==> src/rtl/stack_ctrl.sv <==
// LIFO controller in front of a single-port RAM (sync write, registered read).
// Push costs one write cycle; pop costs a read cycle plus a capture cycle.
module stack_ctrl #(
    parameter int unsigned DEPTH = 8
) (
    input  logic       clk,
    input  logic       rst_n,
    input  logic       clr,
    input  logic       push,
    input  logic       pop,
    input  logic [7:0] push_data,
    output logic       ready,
    output logic [7:0] pop_data,
    output logic       pop_valid,
    output logic [7:0] count,
    output logic       full,
    output logic       empty,
    output logic       overflow,
    output logic       underflow,
    output logic [7:0] mem_data_in,
    output logic [7:0] mem_addr,
    output logic       mem_we,
    input  logic [8:0] mem_data_out
);

    typedef enum logic [1:0] {StIdle, StWr, StRd, StResp} state_e;

    state_e     state_q, state_d;
    logic [7:0] count_q, count_d;
    logic [7:0] pop_data_q, pop_data_d;
    logic       pop_valid_q, pop_valid_d;
    logic       overflow_q, overflow_d;
    logic       underflow_q, underflow_d;
    logic [7:0] mem_addr_q, mem_addr_d;
    logic [7:0] mem_data_in_q, mem_data_in_d;
    logic       mem_we_q, mem_we_d;
    logic       full_w, empty_w;

    // The RAM's ninth bit carries nothing for this controller.
    logic unused_parity;
    assign unused_parity = mem_data_out[8];

    assign full_w  = (count_q == 8'(DEPTH));
    assign empty_w = (count_q == 8'd0);

    always_comb begin
        state_d       = state_q;
        count_d       = count_q;
        pop_data_d    = pop_data_q;
        pop_valid_d   = 1'b0;
        overflow_d    = overflow_q;
        underflow_d   = underflow_q;
        mem_addr_d    = mem_addr_q;
        mem_data_in_d = mem_data_in_q;
        mem_we_d      = 1'b0;

        unique case (state_q)
            StIdle: begin
                // Pop wins over a simultaneous push; the push is dropped.
                if (pop) begin
                    if (!empty_w) begin
                        state_d    = StRd;
                        mem_addr_d = count_q - 8'd1;
                    end else begin
                        underflow_d = 1'b1;
                    end
                end else if (push) begin
                    if (!full_w) begin
                        state_d       = StWr;
                        mem_addr_d    = count_q;
                        mem_data_in_d = push_data;
                        mem_we_d      = 1'b1;
                    end else begin
                        overflow_d = 1'b1;
                    end
                end
            end
            StWr: begin
                count_d = count_q + 8'd1;
                state_d = StIdle;
            end
            StRd: begin
                count_d = count_q - 8'd1;
                state_d = StResp;
            end
            StResp: begin
                pop_data_d  = mem_data_out[7:0];
                pop_valid_d = 1'b1;
                state_d     = StIdle;
            end
            default: state_d = StIdle;
        endcase

        if (clr) begin
            state_d     = StIdle;
            count_d     = 8'd0;
            mem_we_d    = 1'b0;
            pop_valid_d = 1'b0;
            overflow_d  = 1'b0;
            underflow_d = 1'b0;
        end
    end

    always_ff @(posedge clk or negedge rst_n) begin
        if (!rst_n) begin
            state_q       <= StIdle;
            count_q       <= 8'd0;
            pop_data_q    <= 8'd0;
            pop_valid_q   <= 1'b0;
            overflow_q    <= 1'b0;
            underflow_q   <= 1'b0;
            mem_addr_q    <= 8'd0;
            mem_data_in_q <= 8'd0;
            mem_we_q      <= 1'b0;
        end else begin
            state_q       <= state_d;
            count_q       <= count_d;
            pop_data_q    <= pop_data_d;
            pop_valid_q   <= pop_valid_d;
            overflow_q    <= overflow_d;
            underflow_q   <= underflow_d;
            mem_addr_q    <= mem_addr_d;
            mem_data_in_q <= mem_data_in_d;
            mem_we_q      <= mem_we_d;
        end
    end

    assign ready       = (state_q == StIdle);
    assign full        = full_w;
    assign empty       = empty_w;
    assign count       = count_q;
    assign pop_data    = pop_data_q;
    assign pop_valid   = pop_valid_q;
    assign overflow    = overflow_q;
    assign underflow   = underflow_q;
    assign mem_addr    = mem_addr_q;
    assign mem_data_in = mem_data_in_q;
    assign mem_we      = mem_we_q;

endmodule

==> config.mk <==
export PLATFORM = asap7
export DESIGN_NAME = stack_ctrl
export DESIGN_NICKNAME = d
export VERILOG_FILES = /design/src/rtl/stack_ctrl.sv
export SDC_FILE = /design/constraint.sdc
export NUM_CORES = 1
export LEC_CHECK = 0
export ABC_AREA = 0
export ABC_CLOCK_PERIOD_IN_PS = 170
export BUFFER_PORTS_ARGS = -buffer_cell BUFx2_ASAP7_75t_R
export CORE_ASPECT_RATIO = 1.4
export CORE_UTILIZATION = 32
export CORNER = BC
export CTS_BUF_LIST = BUFx16f_ASAP7_75t_R
export CTS_CLUSTER_SIZE = 8
export DETAILED_ROUTE_END_ITERATION = 10
export SLEW_MARGIN = 5
export SYNTH_ARGS = -nofsm -noshare
export SYNTH_HDL_FRONTEND = slang
export SYNTH_SLANG_ARGS = --single-unit
==> constraint.sdc <==
# times in ps, capacitances in fF
create_clock -name clk -period 170 [get_ports clk]
set_clock_uncertainty 5 [all_clocks]
set_input_delay 0 -clock clk [delete_from_list [all_inputs] [get_ports clk]]
set_output_delay 0 -clock clk [all_outputs]
set_load 2 [all_outputs]
# After elaboration in Yosys (flattened, before gate mapping)
# Cells that the tools add are included.
[word_totals]
in_bits = 22
reg_bits = 38
wordCells = 66
output_inout_bits = 39
[classes]
addsub = 2
mux = 28
eq_ne = 10
reduce_logical = 15
bitwise_logic = 2
[op_table]
columns = ["cell", "n"]
rows = [
  ["two-way mux 8 bit", 5],
  ["two-way mux 1 bit", 16],
  ["case mux 8 bit (2 select lines)", 1],
  ["!= test 4 bit, second input constant", 3],
  ["AND reduction 4 bit", 3],
  ["nonzero test 2 bit", 6],
  ["two-way mux 2 bit", 5],
  ["adder 8 x 1 -> 8 bit, second input constant", 1],
  ["equality test 8 x 4 -> 1 bit, second input constant", 1],
  ["logical NOT 8 bit", 1],
  ["subtractor 8 x 1 -> 8 bit, second input constant", 1],
  ["!= test 2 bit, second input constant", 3],
  ["case mux 2 bit (3 select lines)", 1],
  ["AND reduction 3 bit", 2],
  ["equality test 2 bit, second input constant", 2],
  ["nonzero test 3 bit", 1],
  ["equality test 2 x 1 -> 1 bit, second input constant", 1],
  ["logical NOT 2 bit", 1],
  ["inverter 1 bit", 2],
  ["OR reduction 2 bit", 1],
]

# Longest topological paths before layout
# Gate-level depths: netlist of the first run.
[depth]
depth_word = 6
depth_mapped = 6
depth_no_buf = 4

# Worst setup path before layout of the first run
# No wires, ideal clock.
[synth_timing]
path_type = "register to register"
from = "register count_q[4] (netlist: count[4])"
to = "register mem_addr_q[0] (netlist: mem_addr[0])"
n_path_buf = 2
synth_period_minus_slack_ps = 187.0
stages_incl_launch_ff = 7
slack_ps = -17.0
t_arrival_ps = 167.3
required_ps = 150.4
setup_time_ps = 14.6
cell_sequence = "DFFASRHQNx1 -> BUFx6f -> AND4x2 -> AO31x2 -> AO21x1 -> BUFx6f -> AO21x2"
[synth_between]
elab_chain_len = 3
word_cells_on_any_way = 5
classes_between = "3 x eq/ne; 2 x reduce/logical"
[synth_lines]
columns = ["element", "line_no", "text"]
rows = [
  ["start, declared", "29", "logic [7:0] count_q, count_d;"],
  ["start signal, assigned", "117", "count_q <= count_d;"],
  ["equality test 8 x 4 -> 1 bit or logical NOT 8 bit (tied branches)", "43, 44", ""],
  ["!= test 2 bit (no source line)", "n/a", ""],
  ["AND reduction 4 bit (no source line) (*)", "n/a", ""],
  ["end signal, assigned", "122", "mem_addr_q <= mem_addr_d;"],
  ["end, declared", "34", "logic [7:0] mem_addr_q, mem_addr_d;"],
]
# Every way passes the cells marked *; elsewhere a longest branch is shown, timed or not.
# A chain may end at the register's enable or synchronous reset.

# Worst setup path after layout of the first run
[layout_timing]
from = "register count_q[2] (netlist: count[2])"
to = "register mem_addr_q[5] (netlist: mem_addr[5])"
[layout_between]
elab_chain_len = 3
word_cells_on_any_way = 8
classes_between = "1 x add/sub; 3 x eq/ne; 2 x mux; 2 x reduce/logical"
[layout_lines]
columns = ["element", "line_no", "text"]
rows = [
  ["subtractor 8 x 1 -> 8 bit, or another cell as far along", "63", "mem_addr_d = count_q - 8'd1;"],
  ["two-way mux 8 bit or != test 2 bit (tied branches)", "n/a", ""],
  ["two-way mux 8 bit or AND reduction 4 bit (tied branches)", "n/a", ""],
]
# Several ways; a longest one is shown, not always the timed one. The select of a mux whose other input is x is not followed.

==> flow_metrics.py, run 1 <==
metrics = {
    "timing": {
        "worst_slack_ps": -13.4,
        "fin_crit_sh_pct": 108,
        "max_freq_mhz": 5450,
        "whs_ps": 1.63,
        "max_slew_margin_pct": 65.5,
        "hold_viol_final": 0,
        "timing.final.max_slew_violations": 0,
        "setup_violations": 24,
        "rsz0062_at_grt": "true",
        "fin_crit_ps": 183,
        "worst_pin_slew_ps": 110,
        "setup_tns_ps": -162,
    },
    "place": {
        "place_congestion": 0.521,
        "dpl_cell_area_um2": 43.5,
        "io_buffers": 59,
        "hpwl_um": 575,
        "placed_cells": 438,
        "pre_cts_ws_ps": -22.0,
    },
    "power_and_ir_drop": {
        "combinationalPowerShare_pct": 63.7,
        "p_leak_nw": 26.8,
        "p_sw_share_pct": 38.2,
        "pwr-share-seq_pct": 22.3,
        "powerDensity_nw_per_um2": 57800,
        "power_frac_clock_pct": 14.1,
        "ir_worst_vdd_v": 0.0122,
        "finalPower_mw": 2.86,
        "p_switching_mw": 1.09,
        "internal_power_mw": 1.77,
    },
    "clock_tree": {
        "clk_pin_slew_ps": 9,
        "htree_levels": 2,
        "cts_sinks": 38,
        "cts_buffers": 5,
        "cts_tree": "done",
        "cts-root-buf": "BUFx16f",
        "clk_path_buf_depth": 2,
        "clock_latency_ps": 32,
    },
    "synthesis": {
        "syn-cell-area_um2": 32.9,
        "ys_warn_count": 1,
        "ys_seq_area_share_pct": 43.8,
        "synth_cell_types": 31,
        "synth_top_area_share_pct": 43.8,
        "synth_area_per_cell_um2": 0.141,
        "synthTopCellsByArea": "DFFASRHQNx1 44%, INVx1 5.7%, AO21x1 4.5%",
        "ys_ff_latch": 38,
        "synth_ff_type": "DFFASRHQNx1",
        "yosysTopAreaCell": "DFFASRHQNx1",
        "syn-instance-count": 234,
        "async_flop_share_pct": 100,
    },
    "setup_path": {
        "cp_max_fo": 5,
        "end_kind": "register",
        "cpMostUsedCell": "BUFx3",
        "cp.required_ps": 181,
        "worstPathArrival_ps": 194,
        "setup.worst_path.class": "reg2reg",
        "slowest_stage": "DFFASRHQNx1",
        "cp-start-kind": "register",
        "critPathMaxStageDelay_ps": 42,
        "worstPathCellList": "BUFx3, AND3x1, BUFx3, AO31x2, BUFx3, AOI221x1, AOI21x1",
    },
    "layout": {
        "fin_util_pct": 48.8,
        "insertedDiodeCount": 0,
        "final_area_um2": 49.5,
        "area_delta_synth_final_pct": 50.4,
        "fillers": 574,
        "drive_gt1_share_pct": 46.5,
        "nets": 425,
        "fin_cells": 490,
    },
    "floorplan": {
        "core-area_um2": 101,
        "die-area_um2": 148,
        "die_h_um": 14.0,
        "io_pins": 61,
        "die_w_um": 10.6,
        "initial_core_util_pct": 32.5,
        "rows": 44,
    },
    "detailed_routing": {
        "drtPass1Iterations": 2,
        "vias": 2705,
        "drc_errors": 0,
        "viasPerCell": 5.52,
        "drt-wirelength-per-cell_um": 1.53,
        "ant_nets": 0,
        "drtIter0Drc": 28,
        "wl_um": 750,
    },
    "run": {
        "max_cap_viol_count": 0,
    },
    "status": {
        "outcome": "finished, violations left",
        "violations": "negative setup slack",
    },
    "global_routing": {
        "grt_max_degree": 35,
        "grt_usage_pct": 6.50,
        "grt_pass1_wl_um": 1250,
        "grt.overflow.total": 0,
        "grt_pass1_vias": 2768,
    },
    "min_path": {
        "min_path_type": "in2reg",
    },
}
-- final timing paths --
path	from	endpoint	slack [ps]	depth (start not counted)
min in group asynchronous	rst_n	mem_data_in[6]	7	3
worst max-delay path	count[2]	mem_addr[5]	-13	7
worst min-delay path	mem_data_out[3]	pop_data[3]	2	4
worst max register to register	count[2]	mem_addr[5]	-13	7
worst min register to register	mem_addr[6]	mem_addr[6]	34	1
max in group asynchronous	rst_n	mem_data_in[2]	100	4
-- power by group through the flow --
stage | clock network, mW | logic, mW | registers [mW]
final | 0.402 | 1.82 | 0.637
after global routing | 0.416 | 1.91 | 0.648
after CTS | 0.404 | 1.82 | 0.640
after detailed placement | 0 | 1.62 | 0.654
after global placement | 0 | 1.61 | 0.650
after floorplan | 0 | 1.14 | 0.627
-- registers in the layout (all words and copies together) (netlist names) --
register	count
overflow	1
underflow	1
mem_addr	8
state_q	2
mem_data_in	8
pop_data	8
pop_valid	1
count	8
mem_we	1
-- Yosys cell counts, types with 4 or more instances --
cell type    count
OR3x1           17
OR5x1            7
AOI211x1         6
AO21x1          17
XNOR2x2          4
AND4x1           5
NOR2x1          10
AND5x1           4
DFFASRHQNx1     38
AND3x1          11
BUFx2           11
AND2x2           4
OA21x2          14
INVx1           43
AOI221x1         4
AOI21x1         12
-- layout by cell type (no fill, tap or decap), types with 2 or more instances in the layout --
cell type    Yosys  final
OR3x1           17     16
AND5x1           4      3
INVx1           43     41
AOI21x1         12     12
AOI221x1         4      4
TIEHIx1          1     38
AND4x1           5      5
NOR2x2           1      3
BUFx6f           3     11
OR4x1            2      2
AND3x1          11     10
DFFASRHQNx1     38     38
AO21x2           2      3
AOI211x1         6      6
NOR2x1          10      9
BUFx16f          0      5
AO31x2           3      3
AO21x1          17     16
BUFx2           11     89
OAI21x1          3      3
AND2x2           4      4
NAND2x1          3      3
BUFx3            1     40
OA21x2          14     14
XNOR2x2          4      4
INVx2            0      3
OR5x1            7      7
-- metal layers --
metal | wire, µm | vias up | part of all wire [%] | global-route usage (%)
M6 | 0 | 0 | 0 | 0
M1 | - | 1098 | - | -
M5 | 26 | 0 | 3.5 | 2.05
M4 | 53 | 30 | 7.1 | 2.09
M3 | 398 | 112 | 53 | 14.6
M2 | 271 | 1465 | 36 | 12.6
M7 | 0 | - | 0 | 0
-- cells by family after synthesis --
kind of cell / after synthesis / synth area share, %
AO/OA/AOI/OAI: 62 / 22.9
XOR/XNOR: 5 / 2.44
buffers and inverters: 60 / 10.5
flip-flops: 38 / 43.8
other: 1 / 0.133
AND/OR/NAND/NOR: 68 / 20.3
-- repair_timing --
action,CTS,global route
pin swaps,13,5
setup endpoints to repair,27,27
setup buffers,11,1
resized for setup,15,4
hold buffers,32,0
cloned,2,0
endpoints found under the hold margin,60,0
-- area by class of cell --
type / instances / area (µm²) / area share, %
Sequential cell: 38 / 14.4 / 29.1
Inverter: 43 / 1.91 / 3.86
Clock inverter: 1 / 0.0583 / 0.118
Tie cell: 38 / 1.66 / 3.36
Multi-Input combinational cell: 136 / 15.6 / 31.5
Timing Repair Buffer: 141 / 11.7 / 23.7
Clock buffer: 5 / 1.60 / 3.24
Tap cell: 88 / 2.57 / 5.18
-- critical path, delay by kind of cell, from the launching register on --
family,cells,cell delay (ps)
buf+inv,3,50
simple gates,1,21
compound gates,3,49
flops,1,42
(Power assumes the default switching activity.)
==> run 2, diff against run 1 <==
ABC_AREA = 1   (was 0)
==> run 2 against run 1 <==
The flow finishes with violations (negative hold slack, negative setup slack). Hold slack got worse by 5.6 ps. Clock-buffer cell count unchanged. Flip-flop and latch count unchanged. Critical path depth decreased by 2. Combinational power decreased by 49%. Utilization decreased by 0.37 points. Via count increased by 1.7%. Design area increased by 5.4%. Fmax increased by 3.0%. Critical endpoint is now full. Largest power group unchanged.
==> flow_metrics.py, run 2 <==
metrics = {
    "detailed_routing": {
        "wl_um": 764,
        "vias": 2750,
        "drt-wirelength-per-cell_um": 1.44,
        "drtPass1Iterations": 3,
        "viasPerCell": 5.19,
        "ant_nets": 0,
        "drtIter0Drc": 10,
        "drc_errors": 0,
    },
    "floorplan": {
        "io_pins": 61,
        "die_w_um": 10.9,
        "die-area_um2": 158,
        "core-area_um2": 108,
        "rows": 45,
        "initial_core_util_pct": 33.2,
        "die_h_um": 14.5,
    },
    "global_routing": {
        "grt_usage_pct": 6.26,
        "grt_pass1_vias": 2859,
        "grt_max_degree": 39,
        "grt.overflow.total": 0,
        "grt_pass1_wl_um": 1290,
    },
    "setup_path": {
        "reg2regPathDepth": 8,
        "r2r-end": "mem_addr[0]",
        "setup.worst_path.class": "reg2out",
        "cp.required_ps": 165,
        "end_kind": "output port",
        "cp_max_fo": 4,
        "cp-start-kind": "register",
        "worstPathArrival_ps": 173,
        "slowest_stage": "DFFASRHQNx1",
        "worstReg2RegStart": "count[4]",
        "critPathMaxStageDelay_ps": 48,
        "cpMostUsedCell": "BUFx6f",
        "worstPathCellList": "NAND2x2, NOR2x2, BUFx6f, AND3x4, BUFx6f",
        "r2r_slack_ps": -7,
    },
    "place": {
        "place_congestion": 0.531,
        "io_buffers": 59,
        "dpl_cell_area_um2": 46.3,
        "hpwl_um": 594,
        "pre_cts_ws_ps": -4.56,
    },
    "synthesis": {
        "synth_compound_area_share_pct": 18.4,
        "syn-instance-count": 270,
        "synth_ff_type": "DFFASRHQNx1",
        "synth_top_area_share_pct": 40.4,
        "async_flop_share_pct": 100,
        "ys_seq_area_share_pct": 40.4,
        "synth_comb_area_leader": "simple AND/OR/NAND/NOR gates",
        "netlist_top_cells_count": "44 x INVx1, 42 x NAND2x1, 38 x DFFASRHQNx1",
        "yosysTopAreaCell": "DFFASRHQNx1",
        "yosysMostFrequentCell": "INVx1",
        "ys_ff_latch": 38,
        "synthTopCellsByArea": "DFFASRHQNx1 40%, NAND2x1 10%, OAI21x1 7.5%",
        "ys_warn_count": 1,
        "syn-cell-area_um2": 35.7,
        "synth_cell_types": 30,
        "synthAdderAreaFrac_pct": 0,
        "synth_xor_area_share_pct": 4.49,
        "synth_area_per_cell_um2": 0.132,
        "synth-simple-area-share_pct": 26.5,
    },
    "timing": {
        "timing.final.max_slew_violations": 0,
        "max_freq_mhz": 5620,
        "hold_viol_final": 11,
        "setup_violations": 20,
        "worst_slack_ps": -7.94,
        "rsz0062_at_grt": "true",
        "max_slew_margin_pct": 60.0,
        "worst_pin_slew_ps": 128,
        "fin_crit_sh_pct": 105,
        "fin_crit_ps": 178,
        "whs_ps": -3.98,
    },
    "layout": {
        "mostFrequentLayoutCells": "94 x BUFx2, 43 x INVx1, 38 x NAND2x1, 38 x DFFASRHQNx1, 38 x TIEHIx1",
        "nets": 461,
        "insertedDiodeCount": 0,
        "final_area_um2": 52.2,
        "layout_commonest_cell": "BUFx2",
        "area_delta_synth_final_pct": 46.1,
        "drive_gt1_share_pct": 44.5,
    },
    "clock_tree": {
        "htree_levels": 2,
        "clock_latency_ps": 32,
        "cts-root-buf": "BUFx16f",
        "cts_tree": "done",
        "clk_path_buf_depth": 2,
        "clk_pin_slew_ps": 9,
        "cts_sinks": 38,
        "cts_buffers": 5,
    },
    "status": {
        "violations": "negative hold slack, negative setup slack",
        "outcome": "finished, violations left",
    },
    "power_and_ir_drop": {
        "powerDensity_nw_per_um2": 35000,
        "ir_worst_vdd_v": 0.00840,
        "p_leak_nw": 29.4,
    },
    "min_path": {
        "min_path_type": "in2async",
    },
    "run": {
        "max_cap_viol_count": 0,
    },
}
run 2: cell types whose count changed after synthesis, sizes merged, moves of 4 or more:
cell    previous run  this run
OR3               17         1
XOR2               1         9
NOR2              11        27
NAND2              3        47
OAI21              3        23
AOI221             4         0
AND5               4         0
OA21              14         4
AOI211             6         0
BUF               17        11
AND4               6         0
INV               43        51
OR5                7         0
AND2               4         8
run 2: final cells by class:
class	instances	area [µm²]
multi-input combinational	169	18.3
timing repair buffer	136	11.0
sequential	38	14.4
clock inverter	3	0.160
clock buffer	5	1.60
tap	90	2.62
inverter	51	2.39
fill	628	55.4
tie	38	1.66
run 2: worst max path at each step:
stage / from / endpoint
final: count[0] / full
after global routing: count[1] / mem_addr[6]
after CTS: count[0] / mem_addr[7]
after detailed placement: count[3] / count[6]
after global placement: count[3] / count[6]
after floorplan: count[1] / mem_addr[0]
run 2: worst max-delay path, delay by kind of cell (launching register included):
kind | cells | cell delay (ps)
simple gates | 3 | 60
flops | 1 | 48
buf+inv | 2 | 31
run 2: where the power goes:
group          leakage [nW]  total (mW)  internal (mW)  switching (mW)
clock network          1.71       0.414          0.272           0.142
registers              4.15       0.490          0.435          0.0541
logic                  23.6       0.922          0.435           0.487
run 2: metrics by stage:
| stage | instances | setup TNS [ps] | power, mW | utilization [%] | hold WS [ps] |
|---|---|---|---|---|---|
| final | 530 | -81.9 | 1.83 | 48.5 | -3.98 |
| after global routing | 530 | -262 | 1.90 | 48.5 | 0.243 |
| after CTS | 530 | -78.5 | 1.84 | 48.4 | 0.0307 |
| after detailed placement | 479 | -43.4 | 1.36 | 43.0 | 10.0 |
| after global placement | 479 | -25.6 | 1.36 | 43.0 | 9.95 |
| after floorplan | 307 | -217 | 1.11 | - | -21.9 |
run 2: logic make-up after synthesis:
kind of cell           after synthesis
AND/OR/NAND/NOR                     98
other                                1
buffers and inverters               62
AO/OA/AOI/OAI                       61
XOR/XNOR                            10
flip-flops                          38
run 2: metal layers:
layer	routed length [µm]	track usage, %	part of all wire [%]	vias up
M1	-	-	-	1126
M2	263	11.7	34	1480
M3	420	14.5	55	102
M4	44	1.76	5.8	42
M5	35	2.20	4.6	0
M6	0	0	0	0
M7	0	0	0	-
run 2: what timing repair did:
action                                 CTS  global route
resized for setup                       16             2
pin swaps                               11             4
setup buffers                            6             0
hold buffers                            37             0
endpoints found under the hold margin   60             0
setup endpoints to repair               22            28
==> run 3, diff against run 2 <==
HOLD_SLACK_MARGIN = 6.0   (was unset)
==> run 3 against run 2 <==
The flow finishes with violations (negative setup slack). Register-to-register slack is essentially flat. Largest power group unchanged. Flip-flop and latch count did not move. Clock power is essentially flat. Worst setup slack improved by 0.54 ps. Sequential power about the same. Fmax grew 0.30%. Via count is 1.4% higher. Design area is 1.4% higher. Utilization rose by 0.68 points. Combinational power rose by 4.3%.
==> flow_metrics.py, run 3 (same netlist as run 2, synthesis figures left out) <==
metrics = {
    "detailed_routing": {
        "drt-wirelength-per-cell_um": 1.43,
        "wl_m2_um": 266,
        "drc_errors": 0,
        "dr_wl_m3_um": 427,
        "wl_m4_um": 42,
        "drtPass1Iterations": 2,
        "drtIter0Drc": 18,
        "ant_nets": 0,
        "vias": 2789,
        "wl_um": 771,
        "viasPerCell": 5.16,
    },
    "power_and_ir_drop": {
        "ir_worst_vdd_v": 0.00843,
        "powerDensity_nw_per_um2": 35300,
        "p_leak_nw": 29.8,
    },
    "clock_tree": {
        "cts_buffers": 5,
        "clk_pin_slew_ps": 9,
        "htree_levels": 2,
        "clk_path_buf_depth": 2,
        "clock_latency_ps": 32,
        "cts-root-buf": "BUFx16f",
        "cts_tree": "done",
        "cts_sinks": 38,
    },
    "timing": {
        "worst_pin_slew_ps": 131,
        "timing.final.max_slew_violations": 0,
        "hold_viol_final": 0,
        "fin_crit_ps": 177,
        "worst_slack_ps": -7.40,
        "max_slew_margin_pct": 59.1,
        "fin_crit_sh_pct": 104,
        "whs_ps": 6.28,
        "rsz0062_at_grt": "true",
        "setup_violations": 20,
        "max_freq_mhz": 5640,
    },
    "floorplan": {
        "initial_core_util_pct": 33.2,
        "rows": 45,
        "die_w_um": 10.9,
        "die_h_um": 14.5,
        "core-area_um2": 108,
        "io_pins": 61,
        "die-area_um2": 158,
    },
    "setup_path": {
        "end_kind": "output port",
        "worstPathArrival_ps": 172,
        "cp-start-kind": "register",
        "cp.required_ps": 165,
        "cp_max_fo": 4,
        "setup.worst_path.class": "reg2out",
    },
    "min_path": {
        "min_path_type": "in2async",
    },
    "global_routing": {
        "grt_pass1_wl_um": 1300,
        "grt_max_degree": 39,
        "grt_pass1_vias": 2879,
        "grt.overflow.total": 0,
        "grt_usage_pct": 6.31,
    },
    "place": {
        "io_buffers": 59,
        "hpwl_um": 594,
        "place_congestion": 0.531,
    },
    "status": {
        "outcome": "finished, violations left",
        "violations": "negative setup slack",
    },
    "layout": {
        "insertedDiodeCount": 0,
        "drive_gt1_share_pct": 45.8,
        "fin_util_pct": 49.1,
        "nets": 471,
        "mostFrequentLayoutCells": "104 x BUFx2, 43 x INVx1, 38 x NAND2x1, 38 x DFFASRHQNx1, 38 x TIEHIx1",
        "layout_commonest_cell": "BUFx2",
        "area_delta_synth_final_pct": 48.2,
    },
    "run": {
        "max_cap_viol_count": 0,
    },
}
run 3: changes by cell type in the layout (fill, tap and decap cells not counted):
cell and change:
BUFx2 +10
run 3: cell type report:
class / instances / area (µm²)
clock buffers: 5 / 1.60
inverters: 51 / 2.39
fillers: 631 / 54.7
well taps: 90 / 2.62
repair buffers: 146 / 11.7
multi-input cells: 169 / 18.3
clock inverters: 3 / 0.160
flip-flops and latches: 38 / 14.4
tie cells: 38 / 1.66
run 3: final timing paths:
| path | start | end | slack (ps) | cells after the start |
|---|---|---|---|---|
| setup / recovery | count[0] | full | -7 | 5 |
| hold / removal | rst_n | overflow | 6 | 3 |
| setup reg to reg | count[0] | mem_addr[6] | -7 | 7 |
| hold reg to reg | overflow | overflow | 35 | 1 |
| max in group asynchronous | rst_n | mem_data_in[4] | 122 | 3 |
| min in group clk | push | state_q[0] | 7 | 5 |
run 3: metal layers:
layer | share of wire (%) | vias to the layer above | GRT usage (%)
M4 | 5.4 | 42 | 1.76
M2 | 35 | 1502 | 11.9
M6 | 0 | 0 | 0
M7 | 0 | - | 0
M1 | - | 1146 | -
M5 | 4.5 | 0 | 2.20
M3 | 55 | 99 | 14.5
run 3: worst max-delay path: stages (launching register included):
cell	delay, ps
DFFASRHQNx1	48
NAND2x2	20
NOR2x2	19
BUFx6f	18
AND3x4	21
BUFx6f	13
run 3: repair_timing:
item | in CTS | in global routing
pin swaps | 11 | 4
gates resized for setup | 16 | 2
setup buffers | 6 | 0
hold endpoints to repair | 62 | 0
gates cloned | 0 | 0
endpoints found under the setup margin | 22 | 28
hold buffers | 47 | 0
run 3: power by group:
group | switching (mW) | internal, mW
Combinational | 0.496 | 0.465
Clock | 0.142 | 0.272
Sequential | 0.0543 | 0.436
run 3: per-stage QoR:
step | cells | worst slack [ps] | total power [mW] | area [µm²] | setup TNS (ps)
6_report | 540 | -7.40 | 1.87 | 52.9 | -82.4
5_1_grt | 540 | -16.0 | 1.94 | 52.9 | -262
4_1_cts | 540 | -7.13 | 1.88 | 52.8 | -78.5
3_5_place_dp | 479 | -4.56 | 1.36 | 46.3 | -43.4
3_3_place_gp | 479 | -3.84 | 1.36 | 46.3 | -25.6
2_1_floorplan | 307 | -18.5 | 1.11 | 37.4 | -217
